==> config.mk <==
export PLATFORM = ihp-sg13g2
export DESIGN_NAME = hazard_ctrl
export DESIGN_NICKNAME = d
export VERILOG_FILES = /design/src/rtl/hazard_pkg.sv /design/src/rtl/fwd_sel_unit.sv /design/src/rtl/hazard_ctrl.sv
export SDC_FILE = /design/constraint.sdc
export NUM_CORES = 1
export LEC_CHECK = 0
export ABC_CLOCK_PERIOD_IN_PS = 2070
export BUFFER_PORTS_ARGS = -buffer_cell sg13g2_buf_2
export CAP_MARGIN = 40
export CORE_ASPECT_RATIO = 1.25
export CORE_MARGIN = 20
export CORE_UTILIZATION = 51
export CTS_CLUSTER_SIZE = 7
export DETAILED_ROUTE_END_ITERATION = 7
export PLACE_DENSITY = 0.84
export SYNTH_ARGS = -nofsm -noshare
export SYNTH_HDL_FRONTEND = slang
export SYNTH_SLANG_ARGS = --single-unit
==> constraint.sdc <==
create_clock -name i_clk -period 2.07 [get_ports i_clk]
set_clock_uncertainty 0.2 [all_clocks]
set_input_delay 0.3105 -clock i_clk [delete_from_list [all_inputs] [get_ports i_clk]]
set_output_delay 0.3105 -clock i_clk [all_outputs]
set_load 0.01 [all_outputs]
==> src/rtl/hazard_pkg.sv <==
// Shared types and constants for the pipeline hazard controller.
package hazard_pkg;

   // IE operand source select
   typedef enum logic [1:0] {
      FWD_RF = 2'b00,
      FWD_WB = 2'b01,
      FWD_IM = 2'b10
   } fwd_sel_e;

   // Hazard FSM states
   typedef enum logic {
      RUN      = 1'b0,
      LU_STALL = 1'b1
   } hz_state_e;

   // Width of the load-use bubble counter; holds LOAD_LATENCY up to 15
   localparam int unsigned LuCntWidth = 4;

endpackage

==> src/rtl/fwd_sel_unit.sv <==
// Forwarding select for one IE operand: IM result beats WB result beats register file.
module fwd_sel_unit
   import hazard_pkg::*;
#(
   parameter int unsigned REG_ADDR_WIDTH = 5
) (
   input  logic [REG_ADDR_WIDTH-1:0] i_src_reg,
   input  logic [REG_ADDR_WIDTH-1:0] i_IM_dst_reg,
   input  logic                      i_IM_wr_en,
   input  logic [REG_ADDR_WIDTH-1:0] i_WB_dst_reg,
   input  logic                      i_WB_wr_en,
   output fwd_sel_e                  o_fwd_sel
);

   logic im_hit;
   logic wb_hit;

   // x0 is hardwired zero, so a write to it never produces a forwardable value
   assign im_hit = i_IM_wr_en && (i_IM_dst_reg != '0) && (i_IM_dst_reg == i_src_reg);
   assign wb_hit = i_WB_wr_en && (i_WB_dst_reg != '0) && (i_WB_dst_reg == i_src_reg);

   // Younger (IM) result takes priority over older (WB) result
   always_comb begin
      o_fwd_sel = FWD_RF;
      if (im_hit) begin
         o_fwd_sel = FWD_IM;
      end else if (wb_hit) begin
         o_fwd_sel = FWD_WB;
      end
   end

endmodule

==> src/rtl/hazard_ctrl.sv <==
// Pipeline hazard controller: forwarding, load-use stalls, redirect flushes,
// data-memory freeze and a saturating stall-cycle counter.
module hazard_ctrl
   import hazard_pkg::*;
#(
   parameter int unsigned REG_ADDR_WIDTH = 5,
   parameter int unsigned LOAD_LATENCY   = 1,
   parameter int unsigned CNT_WIDTH      = 16
) (
   input  logic                      i_clk,
   input  logic                      i_reset,
   input  logic [REG_ADDR_WIDTH-1:0] i_ID_src_reg_1,
   input  logic [REG_ADDR_WIDTH-1:0] i_ID_src_reg_2,
   input  logic                      i_ID_use_src_1,
   input  logic                      i_ID_use_src_2,
   input  logic [REG_ADDR_WIDTH-1:0] i_IE_src_reg_1,
   input  logic [REG_ADDR_WIDTH-1:0] i_IE_src_reg_2,
   input  logic [REG_ADDR_WIDTH-1:0] i_IE_dst_reg,
   input  logic [REG_ADDR_WIDTH-1:0] i_IM_dst_reg,
   input  logic [REG_ADDR_WIDTH-1:0] i_WB_dst_reg,
   input  logic                      i_ctrl_IE_reg_wr_en,
   input  logic                      i_ctrl_IM_reg_wr_en,
   input  logic                      i_ctrl_WB_reg_wr_en,
   input  logic                      i_IE_is_load,
   input  logic                      i_IE_redirect,
   input  logic                      i_dmem_busy,
   input  logic                      i_cnt_clr,
   output logic [1:0]                o_fwd_sel_1,
   output logic [1:0]                o_fwd_sel_2,
   output logic                      o_stall_IF,
   output logic                      o_stall_ID,
   output logic                      o_stall_IE,
   output logic                      o_stall_IM,
   output logic                      o_flush_ID,
   output logic                      o_flush_IE,
   output logic                      o_flush_WB,
   output logic [CNT_WIDTH-1:0]      o_stall_cycles
);

   localparam logic [LuCntWidth-1:0] LuCntInit = LuCntWidth'(LOAD_LATENCY - 1);

   hz_state_e             state_q, state_d;
   logic [LuCntWidth-1:0] lu_cnt_q, lu_cnt_d;
   logic [CNT_WIDTH-1:0]  cnt_q, cnt_d;

   fwd_sel_e sel_1;
   fwd_sel_e sel_2;
   logic     lu_hit;
   logic     stall_if, stall_id, stall_ie, stall_im;
   logic     flush_id, flush_ie, flush_wb;

   fwd_sel_unit #(
      .REG_ADDR_WIDTH (REG_ADDR_WIDTH)
   ) u_fwd_1 (
      .i_src_reg    (i_IE_src_reg_1),
      .i_IM_dst_reg (i_IM_dst_reg),
      .i_IM_wr_en   (i_ctrl_IM_reg_wr_en),
      .i_WB_dst_reg (i_WB_dst_reg),
      .i_WB_wr_en   (i_ctrl_WB_reg_wr_en),
      .o_fwd_sel    (sel_1)
   );

   fwd_sel_unit #(
      .REG_ADDR_WIDTH (REG_ADDR_WIDTH)
   ) u_fwd_2 (
      .i_src_reg    (i_IE_src_reg_2),
      .i_IM_dst_reg (i_IM_dst_reg),
      .i_IM_wr_en   (i_ctrl_IM_reg_wr_en),
      .i_WB_dst_reg (i_WB_dst_reg),
      .i_WB_wr_en   (i_ctrl_WB_reg_wr_en),
      .o_fwd_sel    (sel_2)
   );

   // Load in IE whose result a used ID source needs before it exists
   assign lu_hit = i_IE_is_load && i_ctrl_IE_reg_wr_en && (i_IE_dst_reg != '0) &&
                   ((i_ID_use_src_1 && (i_ID_src_reg_1 == i_IE_dst_reg)) ||
                    (i_ID_use_src_2 && (i_ID_src_reg_2 == i_IE_dst_reg)));

   // Next state and stall/flush outputs; priority is freeze, redirect, load-use
   always_comb begin
      state_d  = state_q;
      lu_cnt_d = lu_cnt_q;
      stall_if = 1'b0;
      stall_id = 1'b0;
      stall_ie = 1'b0;
      stall_im = 1'b0;
      flush_id = 1'b0;
      flush_ie = 1'b0;
      flush_wb = 1'b0;
      if (i_reset) begin
         state_d  = RUN;
         lu_cnt_d = '0;
      end else if (i_dmem_busy) begin
         // Whole pipe holds; only a bubble enters WB, FSM and bubble count freeze
         stall_if = 1'b1;
         stall_id = 1'b1;
         stall_ie = 1'b1;
         stall_im = 1'b1;
         flush_wb = 1'b1;
      end else begin
         unique case (state_q)
            RUN: begin
               if (i_IE_redirect) begin
                  flush_id = 1'b1;
                  flush_ie = 1'b1;
               end else if (lu_hit) begin
                  stall_if = 1'b1;
                  stall_id = 1'b1;
                  flush_ie = 1'b1;
                  if (LOAD_LATENCY > 1) begin
                     state_d  = LU_STALL;
                     lu_cnt_d = LuCntInit;
                  end
               end
            end
            LU_STALL: begin
               if (i_IE_redirect) begin
                  // Remaining bubbles are moot once the younger instructions are flushed
                  flush_id = 1'b1;
                  flush_ie = 1'b1;
                  state_d  = RUN;
                  lu_cnt_d = '0;
               end else begin
                  stall_if = 1'b1;
                  stall_id = 1'b1;
                  flush_ie = 1'b1;
                  if (lu_cnt_q <= LuCntWidth'(1)) begin
                     state_d  = RUN;
                     lu_cnt_d = '0;
                  end else begin
                     lu_cnt_d = lu_cnt_q - LuCntWidth'(1);
                  end
               end
            end
            default: begin
               state_d  = RUN;
               lu_cnt_d = '0;
            end
         endcase
      end
   end

   // Saturating stall-cycle counter; clear wins over increment
   always_comb begin
      cnt_d = cnt_q;
      if (i_cnt_clr) begin
         cnt_d = '0;
      end else if (stall_if && (cnt_q != '1)) begin
         cnt_d = cnt_q + CNT_WIDTH'(1);
      end
   end

   // State, bubble count and stall counter registers
   always_ff @(posedge i_clk or posedge i_reset) begin
      if (i_reset) begin
         state_q  <= RUN;
         lu_cnt_q <= '0;
         cnt_q    <= '0;
      end else begin
         state_q  <= state_d;
         lu_cnt_q <= lu_cnt_d;
         cnt_q    <= cnt_d;
      end
   end

   assign o_fwd_sel_1    = i_reset ? FWD_RF : sel_1;
   assign o_fwd_sel_2    = i_reset ? FWD_RF : sel_2;
   assign o_stall_IF     = stall_if;
   assign o_stall_ID     = stall_id;
   assign o_stall_IE     = stall_ie;
   assign o_stall_IM     = stall_im;
   assign o_flush_ID     = flush_id;
   assign o_flush_IE     = flush_ie;
   assign o_flush_WB     = flush_wb;
   assign o_stall_cycles = cnt_q;

endmodule

==> flow_summary.ini, run 1 <==
[run_status]
result_of_the_run = complete, no violations

[cells_and_area]
number_of_standard_cells_in_the_final_layout_excluding_fillers = 285
finish.instance_area_um2 = 3710
final_cell_mix = sg13g2_buf_2 (72), sg13g2_xor2_1 (22), sg13g2_dfrbpq_1 (21)
fin_util_pct = 69.0
diodes = 0
final_layout_size_suffix_gt1_share_pct = 28.4
layout-area-overhead-vs-synth_pct = 25.3
design.final.nets = 330
mostFrequentLayoutCell = sg13g2_buf_2

[synth]
synth_fp_nets = 250
synth_area_leaders = sg13g2_dfrbpq_1 (35%), sg13g2_xor2_1 (11%), sg13g2_xnor2_1 (5.9%), sg13g2_nor2_1 (4.4%), sg13g2_a21oi_1 (4.3%)
synth-xor-area-share_pct = 16.7
synth_mux_area_share_pct = 4.29
synthDistinctLibCells = 27
ys_warn_count = 1
synth_top_area_cell = sg13g2_dfrbpq_1
combinational_family_with_the_most_area_after_synthesis = simple AND/OR/NAND/NOR gates
ys_seq_area_share_pct = 34.8
ys_ff_latch = 21
synth_compound_area_share_pct = 10.5
synthesis.area_per_instance_um2 = 14.5
synth.cell_area_um2 = 2960
post_synth_inst_count = 204
share_of_the_synthesized_area_in_the_top_cell_type_pct = 34.8
synth_simple_gate_area_share_pct = 30.2

[timing]
final.period_utilization_pct = 90.8
crit_path_setup_slack_layout_ps = 191
hold_ws_ps = 71.2
fanout_violations = 0
worst_slew_pin_slew_ps = 305
final_max_slew_viol_count = 0
report.final.hold_viol_count = 0
setup_violations = 0
final_period_minus_worst_setup_slack_ps = 1880
setup_tns_ps = 0
rsz0062_at_grt = no
max_freq_ghz = 0.532
max-slew-margin-rel_pct = 87.8

[pwr]
power_per_cell_area_nw_per_um2 = 250
net_switching_component_of_the_power_mw = 0.178
p_comb_share_pct = 16.4
p_int_mw = 0.749
switching_share_pct = 19.2
vdd.ir_drop.worst_uv = 3120
clock_power_share_pct = 20.2
p_leak_nw = 121
p_seq_share_pct = 63.4
finalPower_mw = 0.927

[route]
first_iter_violations = 103
drt_drc_violations_left = 0
post_drt_wl_per_cell_um = 23.5
routed_wirelength_mm = 6.69
detail_route.first_pass.iterations = 4
detail_route.vias_per_cell = 5.77
num_vias = 1644
ant_nets = 0

[clock_tree]
cts_resized = 0
clkSlewWorstSetupHoldPaths_ps = 40
htree_num_levels = 2
clock_tree_from_tritoncts = built
clk_latency_ps = 190
cts.sink_count = 21
clock_path_buffers = 2
cts_hold_buffers = 0
cts.repair_timing.setup_buffer_count = 0
cts_inserted_buffers = 5
clock_root_cell = sg13g2_buf_4

[setup_path]
cp.required_ps = 1560
timing.critical_path.arrival_ps = 1370
timing.setup.critical_path_class = in -> out
critPathLaunchType = input pin
crit_path_end_kind = output port
path_max_fanout = 6

[run]
timing.max_cap.violations = 0

[global_route]
grt_first_pass_wirelength_mm = 10.5
antenna_found_initial = 0
grt_start_max_net_pins = 9
global_route_total_overflow = 0
grtUsageTotal_pct = 6.98
number_of_global_route_vias_before_repair = 1667

[floorplanning]
floorplan.initialDensity_pct = 55.1
die_h_um = 125
floorplan.io_pins = 73
floorplan.core_area_um2 = 5370
die_span_in_x_um = 108
core.rowCount = 21
well_tap_count = 0
design.die.area_um2 = 13500

[placed_design]
buffer_ports.inserted = 72
place.gp.congestion = 0.590
dp.cells = 277
place_ws_ps = 220
dpl_cell_area_um2 = 3620
dp.final_hpwl_mm = 5.73

[min_path]
hold_class = in -> reg
layer usage:
layer	routed length, um	GRT usage [%]	up-vias
Metal1	-	-	893
Metal5	0	0	-
Metal4	126	0	0
Metal3	2680	10.0	30
Metal2	3880	19.2	721
power by group through the flow:
stage / registers [mW] / clock network [mW] / logic (mW)
after floorplan: 0.593 / 0 / 0.0890
after global placement: 0.595 / 0 / 0.148
after detailed placement: 0.595 / 0 / 0.151
after CTS: 0.587 / 0.194 / 0.152
after global routing: 0.589 / 0.209 / 0.169
final: 0.588 / 0.187 / 0.152
worst max-delay path, stage by stage:
cell            delay [ps]
sg13g2_buf_2            70
sg13g2_xor2_1          100
sg13g2_nor4_1          190
sg13g2_a22oi_1         230
sg13g2_nor2_1          160
sg13g2_nor2_1           70
sg13g2_o21ai_1         110
sg13g2_buf_2           110
layout make-up:
cell class / count / area, um^2
multi-input cells: 166 / 1830
inverters: 10 / 54.4
clock inverters: 3 / 16.3
flip-flops and latches: 21 / 1030
clock buffers: 5 / 72.6
repair buffers: 80 / 711
fillers: 286 / 1660
Yosys cell counts:
cell             number
sg13g2_xor2_1        22
sg13g2_dfrbpq_1      21
sg13g2_nor2_1        18
sg13g2_a21oi_1       14
sg13g2_nand3_1       12
sg13g2_xnor2_1       12
sg13g2_nor2b_1       11
sg13g2_inv_1         10
sg13g2_o21ai_1        9
sg13g2_nand2_1        8
sg13g2_nand4_1        8
sg13g2_nor4_1         8
sg13g2_and2_1         7
sg13g2_buf_1          7
sg13g2_mux2_1         7
sg13g2_a21o_1         5
sg13g2_nor3_1         5
sg13g2_or4_1          4
sg13g2_or2_1          3
sg13g2_a221oi_1       2
sg13g2_and3_1         2
sg13g2_and4_1         2
sg13g2_and4_2         2
sg13g2_nand2b_1       2
sg13g2_a22oi_1        1
sg13g2_nor2_2         1
sg13g2_or2_2          1
cell families after synthesis:
| logic type | count (synthesis) |
|---|---|
| flip-flops | 21 |
| multiplexers | 7 |
| AO/OA/AOI/OAI | 31 |
| buffers and inverters | 17 |
| AND/OR/NAND/NOR | 94 |
| XOR/XNOR | 34 |
worst paths after layout:
check / from / to / slack [ps] / depth (start not counted)
min in group asynchronous: i_reset / o_stall_cycles[1]$_DFFE_PP0P_ / 220 / 2
setup / recovery: i_IE_dst_reg[3] / o_stall_IF / 190 / 8
hold reg to reg: lu_cnt_q[3]$_DFFE_PP0P_ / lu_cnt_q[3]$_DFFE_PP0P_ / 80 / 1
setup reg to reg: o_stall_cycles[0]$_DFFE_PP0P_ / o_stall_cycles[13]$_DFFE_PP0P_ / 330 / 6
max in group asynchronous: i_reset / o_stall_cycles[9]$_DFFE_PP0P_ / 760 / 5
hold / removal: i_cnt_clr / o_stall_cycles[12]$_DFFE_PP0P_ / 70 / 2
flip-flops by register name (all words and copies together) (netlist names):
register,cells
lu_cnt_q,4
state_q,1
o_stall_cycles,16
No activity file was read; power rests on OpenSTA's default activity.
==> run 2, diff against run 1 <==
--- a/config.mk
+++ b/config.mk
@@ -14,6 +14,8 @@
 export CTS_CLUSTER_SIZE = 7
 export DETAILED_ROUTE_END_ITERATION = 7
 export PLACE_DENSITY = 0.84
+export SETUP_SLACK_MARGIN = 0.4
 export SYNTH_ARGS = -nofsm -noshare
 export SYNTH_HDL_FRONTEND = slang
+export SYNTH_HIERARCHICAL = 1
 export SYNTH_SLANG_ARGS = --single-unit
==> flow_summary.ini, run 2 <==
[run_status]
result_of_the_run = complete, no violations

[synth]
ys_seq_area_share_pct = 34.2
synth_most_common_cell = sg13g2_dfrbpq_1
synth-main-ff-cell = sg13g2_dfrbpq_1
synth_mux_area_share_pct = 4.83
synth-xor-area-share_pct = 12.6
post_synth_inst_count = 208
share_of_the_synthesized_area_in_the_top_cell_type_pct = 34.2
ys_ff_latch = 21
ys_warn_count = 5
synth_simple_gate_area_share_pct = 33.6
synthDistinctLibCells = 28
netlist_top_cells_count = sg13g2_dfrbpq_1 (21), sg13g2_xor2_1 (20), sg13g2_nor2_1 (15)
synth_fp_nets = 254
synth_area_leaders = sg13g2_dfrbpq_1 (34%), sg13g2_xor2_1 (9.7%), sg13g2_mux2_1 (4.8%), sg13g2_nor3_1 (4.2%), sg13g2_a21oi_1 (3.9%)
combinational_family_with_the_most_area_after_synthesis = simple AND/OR/NAND/NOR gates
synth_top_area_cell = sg13g2_dfrbpq_1
synthesis.area_per_instance_um2 = 14.4
synth_compound_area_share_pct = 9.42
synth.cell_area_um2 = 3000

[floorplanning]
die_h_um = 126
core.rowCount = 21
well_tap_count = 0
die_span_in_x_um = 109
floorplan.initialDensity_pct = 55.5
floorplan.core_area_um2 = 5410
design.die.area_um2 = 13700
floorplan.io_pins = 73

[global_route]
global_route_total_overflow = 0
number_of_global_route_vias_before_repair = 1641
grt_start_max_net_pins = 9
antenna_found_initial = 0
grtUsageTotal_pct = 6.95
grt_first_pass_wirelength_mm = 10.5

[timing]
worst_slew_pin_slew_ps = 219
rsz0062_at_grt = yes
final_period_minus_worst_setup_slack_ps = 1680
max-slew-margin-rel_pct = 91.3
setup_tns_ps = 0
report.final.hold_viol_count = 0
setup_violations = 0
final_max_slew_viol_count = 0
final.period_utilization_pct = 81.2
max_freq_ghz = 0.595
fanout_violations = 0

[placed_design]
dp.cells = 281
place.gp.congestion = 0.543
buffer_ports.inserted = 72
dp.final_hpwl_mm = 5.81

[pwr]
p_int_mw = 0.712
p_seq_share_pct = 63.5
p_leak_nw = 115
switching_share_pct = 17.9
power_per_cell_area_nw_per_um2 = 223
finalPower_mw = 0.868
p_comb_share_pct = 15.8
clock_power_share_pct = 20.7
net_switching_component_of_the_power_mw = 0.156
vdd.ir_drop.worst_uv = 1740

[route]
detail_route.vias_per_cell = 5.74
post_drt_wl_per_cell_um = 24.2
first_iter_violations = 73
num_vias = 1671
detail_route.first_pass.iterations = 4
ant_nets = 0
drt_drc_violations_left = 0
routed_wirelength_mm = 7.04

[setup_path]
slowest_stage = sg13g2_nor4_2
cells_traversed_along_the_worst_timing_path = buf_2, xor2_1, nor4_2, a22oi_1, o21ai_1, buf_2, buf_8
crit_top_cell = sg13g2_buf_2
path_max_fanout = 4
cp.required_ps = 1560
timing.setup.critical_path_class = in -> out
path_delay_family = buffers and inverters
crit_path_max_incr_delay_ps = 170
crit_path_end_kind = output port
critPathLaunchType = input pin
critPathBufInv = 3
timing.critical_path.arrival_ps = 1170

[cells_and_area]
number_of_standard_cells_in_the_final_layout_excluding_fillers = 291
layout-area-overhead-vs-synth_pct = 29.7
mostFrequentLayoutCell = sg13g2_buf_2
largest_reg_flops = 16
design.final.nets = 336
fin_util_pct = 72.0
final_layout_size_suffix_gt1_share_pct = 31.6
diodes = 0
final_cell_mix = sg13g2_buf_2 (69), sg13g2_dfrbpq_1 (21), sg13g2_xor2_1 (20)

[min_path]
hold_class = reg -> reg

[clock_tree]
clock_tree_from_tritoncts = built
clk_latency_ps = 190
cts_hold_buffers = 0
cts.sink_count = 21
clkSlewWorstSetupHoldPaths_ps = 40
clock_path_buffers = 2
cts_inserted_buffers = 5
htree_num_levels = 2
clock_root_cell = sg13g2_buf_4

[run]
timing.max_cap.violations = 0
==> run 2: cell count changes in the layout (fill, tap and decap cells not counted), moves of 5 or more <==
cell,delta
sg13g2_and4_1,+5
sg13g2_buf_1,+5
sg13g2_buf_8,+5
sg13g2_nor3_1,+9
sg13g2_xnor2_1,-6
==> run 2: final cells by class <==
| class | count | area (um^2) |
|---|---|---|
| repair buffers | 88 | 884 |
| clock inverters | 3 | 16.3 |
| inverters | 10 | 56.2 |
| multi-input cells | 164 | 1840 |
| fillers | 277 | 1510 |
| clock buffers | 5 | 72.6 |
| flip-flops and latches | 21 | 1030 |
==> run 2: kinds of logic (layout without fill, tap and decap cells) <==
| family | count (synthesis) | count (layout) |
|---|---|---|
| buffers and inverters | 23 | 106 |
| DFF | 21 | 21 |
| xor gates and xnor gates | 26 | 26 |
| AOI/OAI and AO/OA | 28 | 28 |
| muxes | 8 | 8 |
| and+or+nand+nor | 102 | 102 |
==> run 2: per-stage QoR <==
step                      hold slack (ps)  worst slack, ps  area, um^2
after floorplan                      59.6              440        3010
after global placement               70.0              326        3650
after detailed placement             73.8              292        3650
after CTS                            81.1              431        3760
after global routing                 75.0              346        3900
final                                84.6              389        3900
==> run 2: worst paths after layout <==
path | start | to | slack, ps | depth (start not counted)
setup / recovery | i_ID_src_reg_1[0] | o_stall_IF | 390 | 7
hold / removal | lu_cnt_q[3]$_DFFE_PP0P_ | lu_cnt_q[3]$_DFFE_PP0P_ | 80 | 1
setup reg to reg | o_stall_cycles[1]$_DFFE_PP0P_ | o_stall_cycles[10]$_DFFE_PP0P_ | 500 | 7
hold reg to reg | lu_cnt_q[3]$_DFFE_PP0P_ | lu_cnt_q[3]$_DFFE_PP0P_ | 80 | 1
max in group asynchronous | i_reset | o_stall_cycles[6]$_DFFE_PP0P_ | 770 | 6
min in group asynchronous | i_reset | lu_cnt_q[2]$_DFFE_PP0P_ | 480 | 4
==> run 2: what timing repair did <==
item | in CTS | in global routing
setup buffers | 2 | 0
setup endpoints to repair | 2 | 12
resized for setup | 1 | 12
pin swaps | 1 | 7
==> run 2: layer usage <==
layer / global-route usage (%) / vias up / wire [um]
Metal1: - / 904 / -
Metal2: 20.2 / 739 / 4270
Metal3: 9.07 / 28 / 2610
Metal4: 0.178 / 0 / 157
Metal5: 0 / - / 0
==> run 2: power groups by stage <==
stage                     clock network, mW  registers (mW)  logic [mW]
after floorplan                           0           0.558      0.0595
after detailed placement                  0           0.558       0.120
after CTS                             0.187           0.551       0.122
final                                 0.180           0.551       0.137
after global routing                  0.206           0.550       0.147
after global placement                    0           0.558       0.116
==> run 3, diff against run 2 <==
--- a/config.mk
+++ b/config.mk
@@ -5,7 +5,7 @@
 export SDC_FILE = /design/constraint.sdc
 export NUM_CORES = 1
 export LEC_CHECK = 0
-export ABC_CLOCK_PERIOD_IN_PS = 2070
+export ABC_CLOCK_PERIOD_IN_PS = 1700
 export BUFFER_PORTS_ARGS = -buffer_cell sg13g2_buf_2
 export CAP_MARGIN = 40
 export CORE_ASPECT_RATIO = 1.25
==> constraint.sdc (replaced) <==
create_clock -name i_clk -period 1.7 [get_ports i_clk]
set_clock_uncertainty 0.2 [all_clocks]
set_input_delay 0.255 -clock i_clk [delete_from_list [all_inputs] [get_ports i_clk]]
set_output_delay 0.255 -clock i_clk [all_outputs]
set_load 0.01 [all_outputs]
==> flow_summary.ini, run 3 (same netlist as run 2, synthesis figures left out) <==
[run_status]
result_of_the_run = complete, no violations

[floorplanning]
floorplan.io_pins = 73
core.rowCount = 21
floorplan.core_area_um2 = 5410
well_tap_count = 0
floorplan.initialDensity_pct = 55.5
die_span_in_x_um = 109
die_h_um = 126
design.die.area_um2 = 13700

[timing]
final.period_utilization_pct = 97.1
rsz0062_at_grt = yes
worst_slew_pin_slew_ps = 236
max-slew-margin-rel_pct = 90.6
final_max_slew_viol_count = 0
crit_path_setup_slack_layout_ps = 49.0
setup_violations = 0
final_period_minus_worst_setup_slack_ps = 1650
report.final.hold_viol_count = 0
max_freq_ghz = 0.606
fanout_violations = 0

[clock_tree]
clock_tree_from_tritoncts = built
clock_root_cell = sg13g2_buf_4
htree_num_levels = 2
cts_inserted_buffers = 5
clock_path_buffers = 2
cts.sink_count = 21
clkSlewWorstSetupHoldPaths_ps = 40
clk_latency_ps = 190

[setup_path]
crit_path_end_kind = output port
cells_traversed_along_the_worst_timing_path = buf_2, xor2_1, nor4_2, a22oi_1, buf_1, buf_2, nor2b_2, nor3_2, nor3_2, buf_2
reg2reg_to = o_stall_cycles[4]$_DFFE_PP0P_
cp.required_ps = 1240
timing.critical_path.arrival_ps = 1200
setup.worst_path.end = o_flush_IE
crit_path_max_incr_delay_ps = 160
crit_top_cell = sg13g2_buf_2
reg2reg_setup_slack_ps = 240
crit_path_start = i_IE_dst_reg[3]
slowest_stage = sg13g2_nor4_2
rr_startpoint = o_stall_cycles[9]$_DFFE_PP0P_
timing.setup.critical_path_class = in -> out
critPathLaunchType = input pin
worst-r2r-cell-count = 6
path_max_fanout = 3

[cells_and_area]
final_layout_size_suffix_gt1_share_pct = 40.6
fillers = 150
fin_util_pct = 87.7
layout-area-overhead-vs-synth_pct = 57.9
largest_reg_flops = 16
design.final.nets = 360
mostFrequentLayoutCell = sg13g2_buf_2
finish.instance_area_um2 = 4740
number_of_standard_cells_in_the_final_layout_excluding_fillers = 315
final_cell_mix = sg13g2_buf_2 (54), sg13g2_buf_8 (24), sg13g2_buf_1 (24)
diodes = 0

[pwr]
vdd.ir_drop.worst_uv = 2040
power_per_cell_area_nw_per_um2 = 242
finalPower_mw = 1.15
p_leak_nw = 99.5

[global_route]
antenna_found_initial = 0
grtUsageTotal_pct = 8.37
grt_start_max_net_pins = 9
grt_first_pass_wirelength_mm = 12.6
number_of_global_route_vias_before_repair = 1835
global_route_total_overflow = 0

[route]
detail_route.vias_per_cell = 6.41
detail_route.first_pass.iterations = 4
num_vias = 2018
routed_length_on_metal4_um = 880
routed_wirelength_mm = 9.44
post_drt_wl_per_cell_um = 30.0
first_iter_violations = 117
ant_nets = 0
metal3RoutedLength_mm = 3.78
drt_drc_violations_left = 0
wirelength_metal2_mm = 4.78

[placed_design]
dp.cells = 282
dp.final_hpwl_mm = 5.69
buffer_ports.inserted = 72
place.gp.congestion = 0.574
dpl_cell_area_um2 = 3700
place_ws_ps = 33.8

[min_path]
worst_hold_path.num_cells = 2
hold_class = in -> reg

[run]
timing.max_cap.violations = 0
run 3: changes by cell type in the layout (fill, tap and decap cells not counted), sizes merged:
cell	change
buf	+24
run 3: critical path: cells and delay by family:
| kind | cells | cell delay, ps |
|---|---|---|
| XOR/XNOR | 1 | 130 |
| AND/OR/NAND/NOR | 4 | 350 |
| buffers and inverters | 4 | 360 |
| AO/OA/AOI/OAI | 1 | 110 |
run 3: per-layer routing:
layer   vias to the layer above  part of all wire (%)  track usage [%]
Metal5                        -                     0                0
Metal4                        0                   9.3            0.713
Metal3                      119                    40             11.2
Metal2                      942                    51             23.5
Metal1                      957                     -                -
run 3: where the power goes:
part           switching (mW)  internal, mW
sequential            0.00219         0.670
clock                   0.112         0.114
combinational           0.100         0.150
total                   0.214         0.934
run 3: worst min-delay path by stage:
stage	startpoint	to	slack [ps]
floorplan	lu_cnt_q[3]$_DFFE_PP0P_	lu_cnt_q[3]$_DFFE_PP0P_	60
global placement	lu_cnt_q[3]$_DFFE_PP0P_	lu_cnt_q[3]$_DFFE_PP0P_	70
detailed placement	lu_cnt_q[3]$_DFFE_PP0P_	lu_cnt_q[3]$_DFFE_PP0P_	80
CTS	i_cnt_clr	o_stall_cycles[3]$_DFFE_PP0P_	40
global route	i_cnt_clr	o_stall_cycles[3]$_DFFE_PP0P_	40
finish	i_cnt_clr	o_stall_cycles[0]$_DFFE_PP0P_	40
run 3: cell type report:
cell class              count  area (um^2)  share of cell area (%)
clock buffers               5         72.6                    1.53
flip-flops and latches     21         1040                    22.0
multi-input cells         164         1930                    40.7
repair buffers            112         1620                    34.2
inverters                  10         59.9                    1.26
clock inverters             3         16.3                   0.344
run 3: repair_timing:
item / in CTS / in global routing
setup endpoints to repair: 23 / 26
hold buffers: 0 / 0
setup buffers: 11 / 14
gates resized for setup: 41 / 33
pin swaps: 30 / 21
run 3: stage by stage:
stage | setup TNS, ps | hold WS [ps]
2_1_floorplan | 0 | 59.6
3_3_place_gp | 0 | 74.2
3_5_place_dp | 0 | 77.9
4_1_cts | 0 | 36.6
5_1_grt | -41.6 | 43.8
6_report | 0 | 38.2
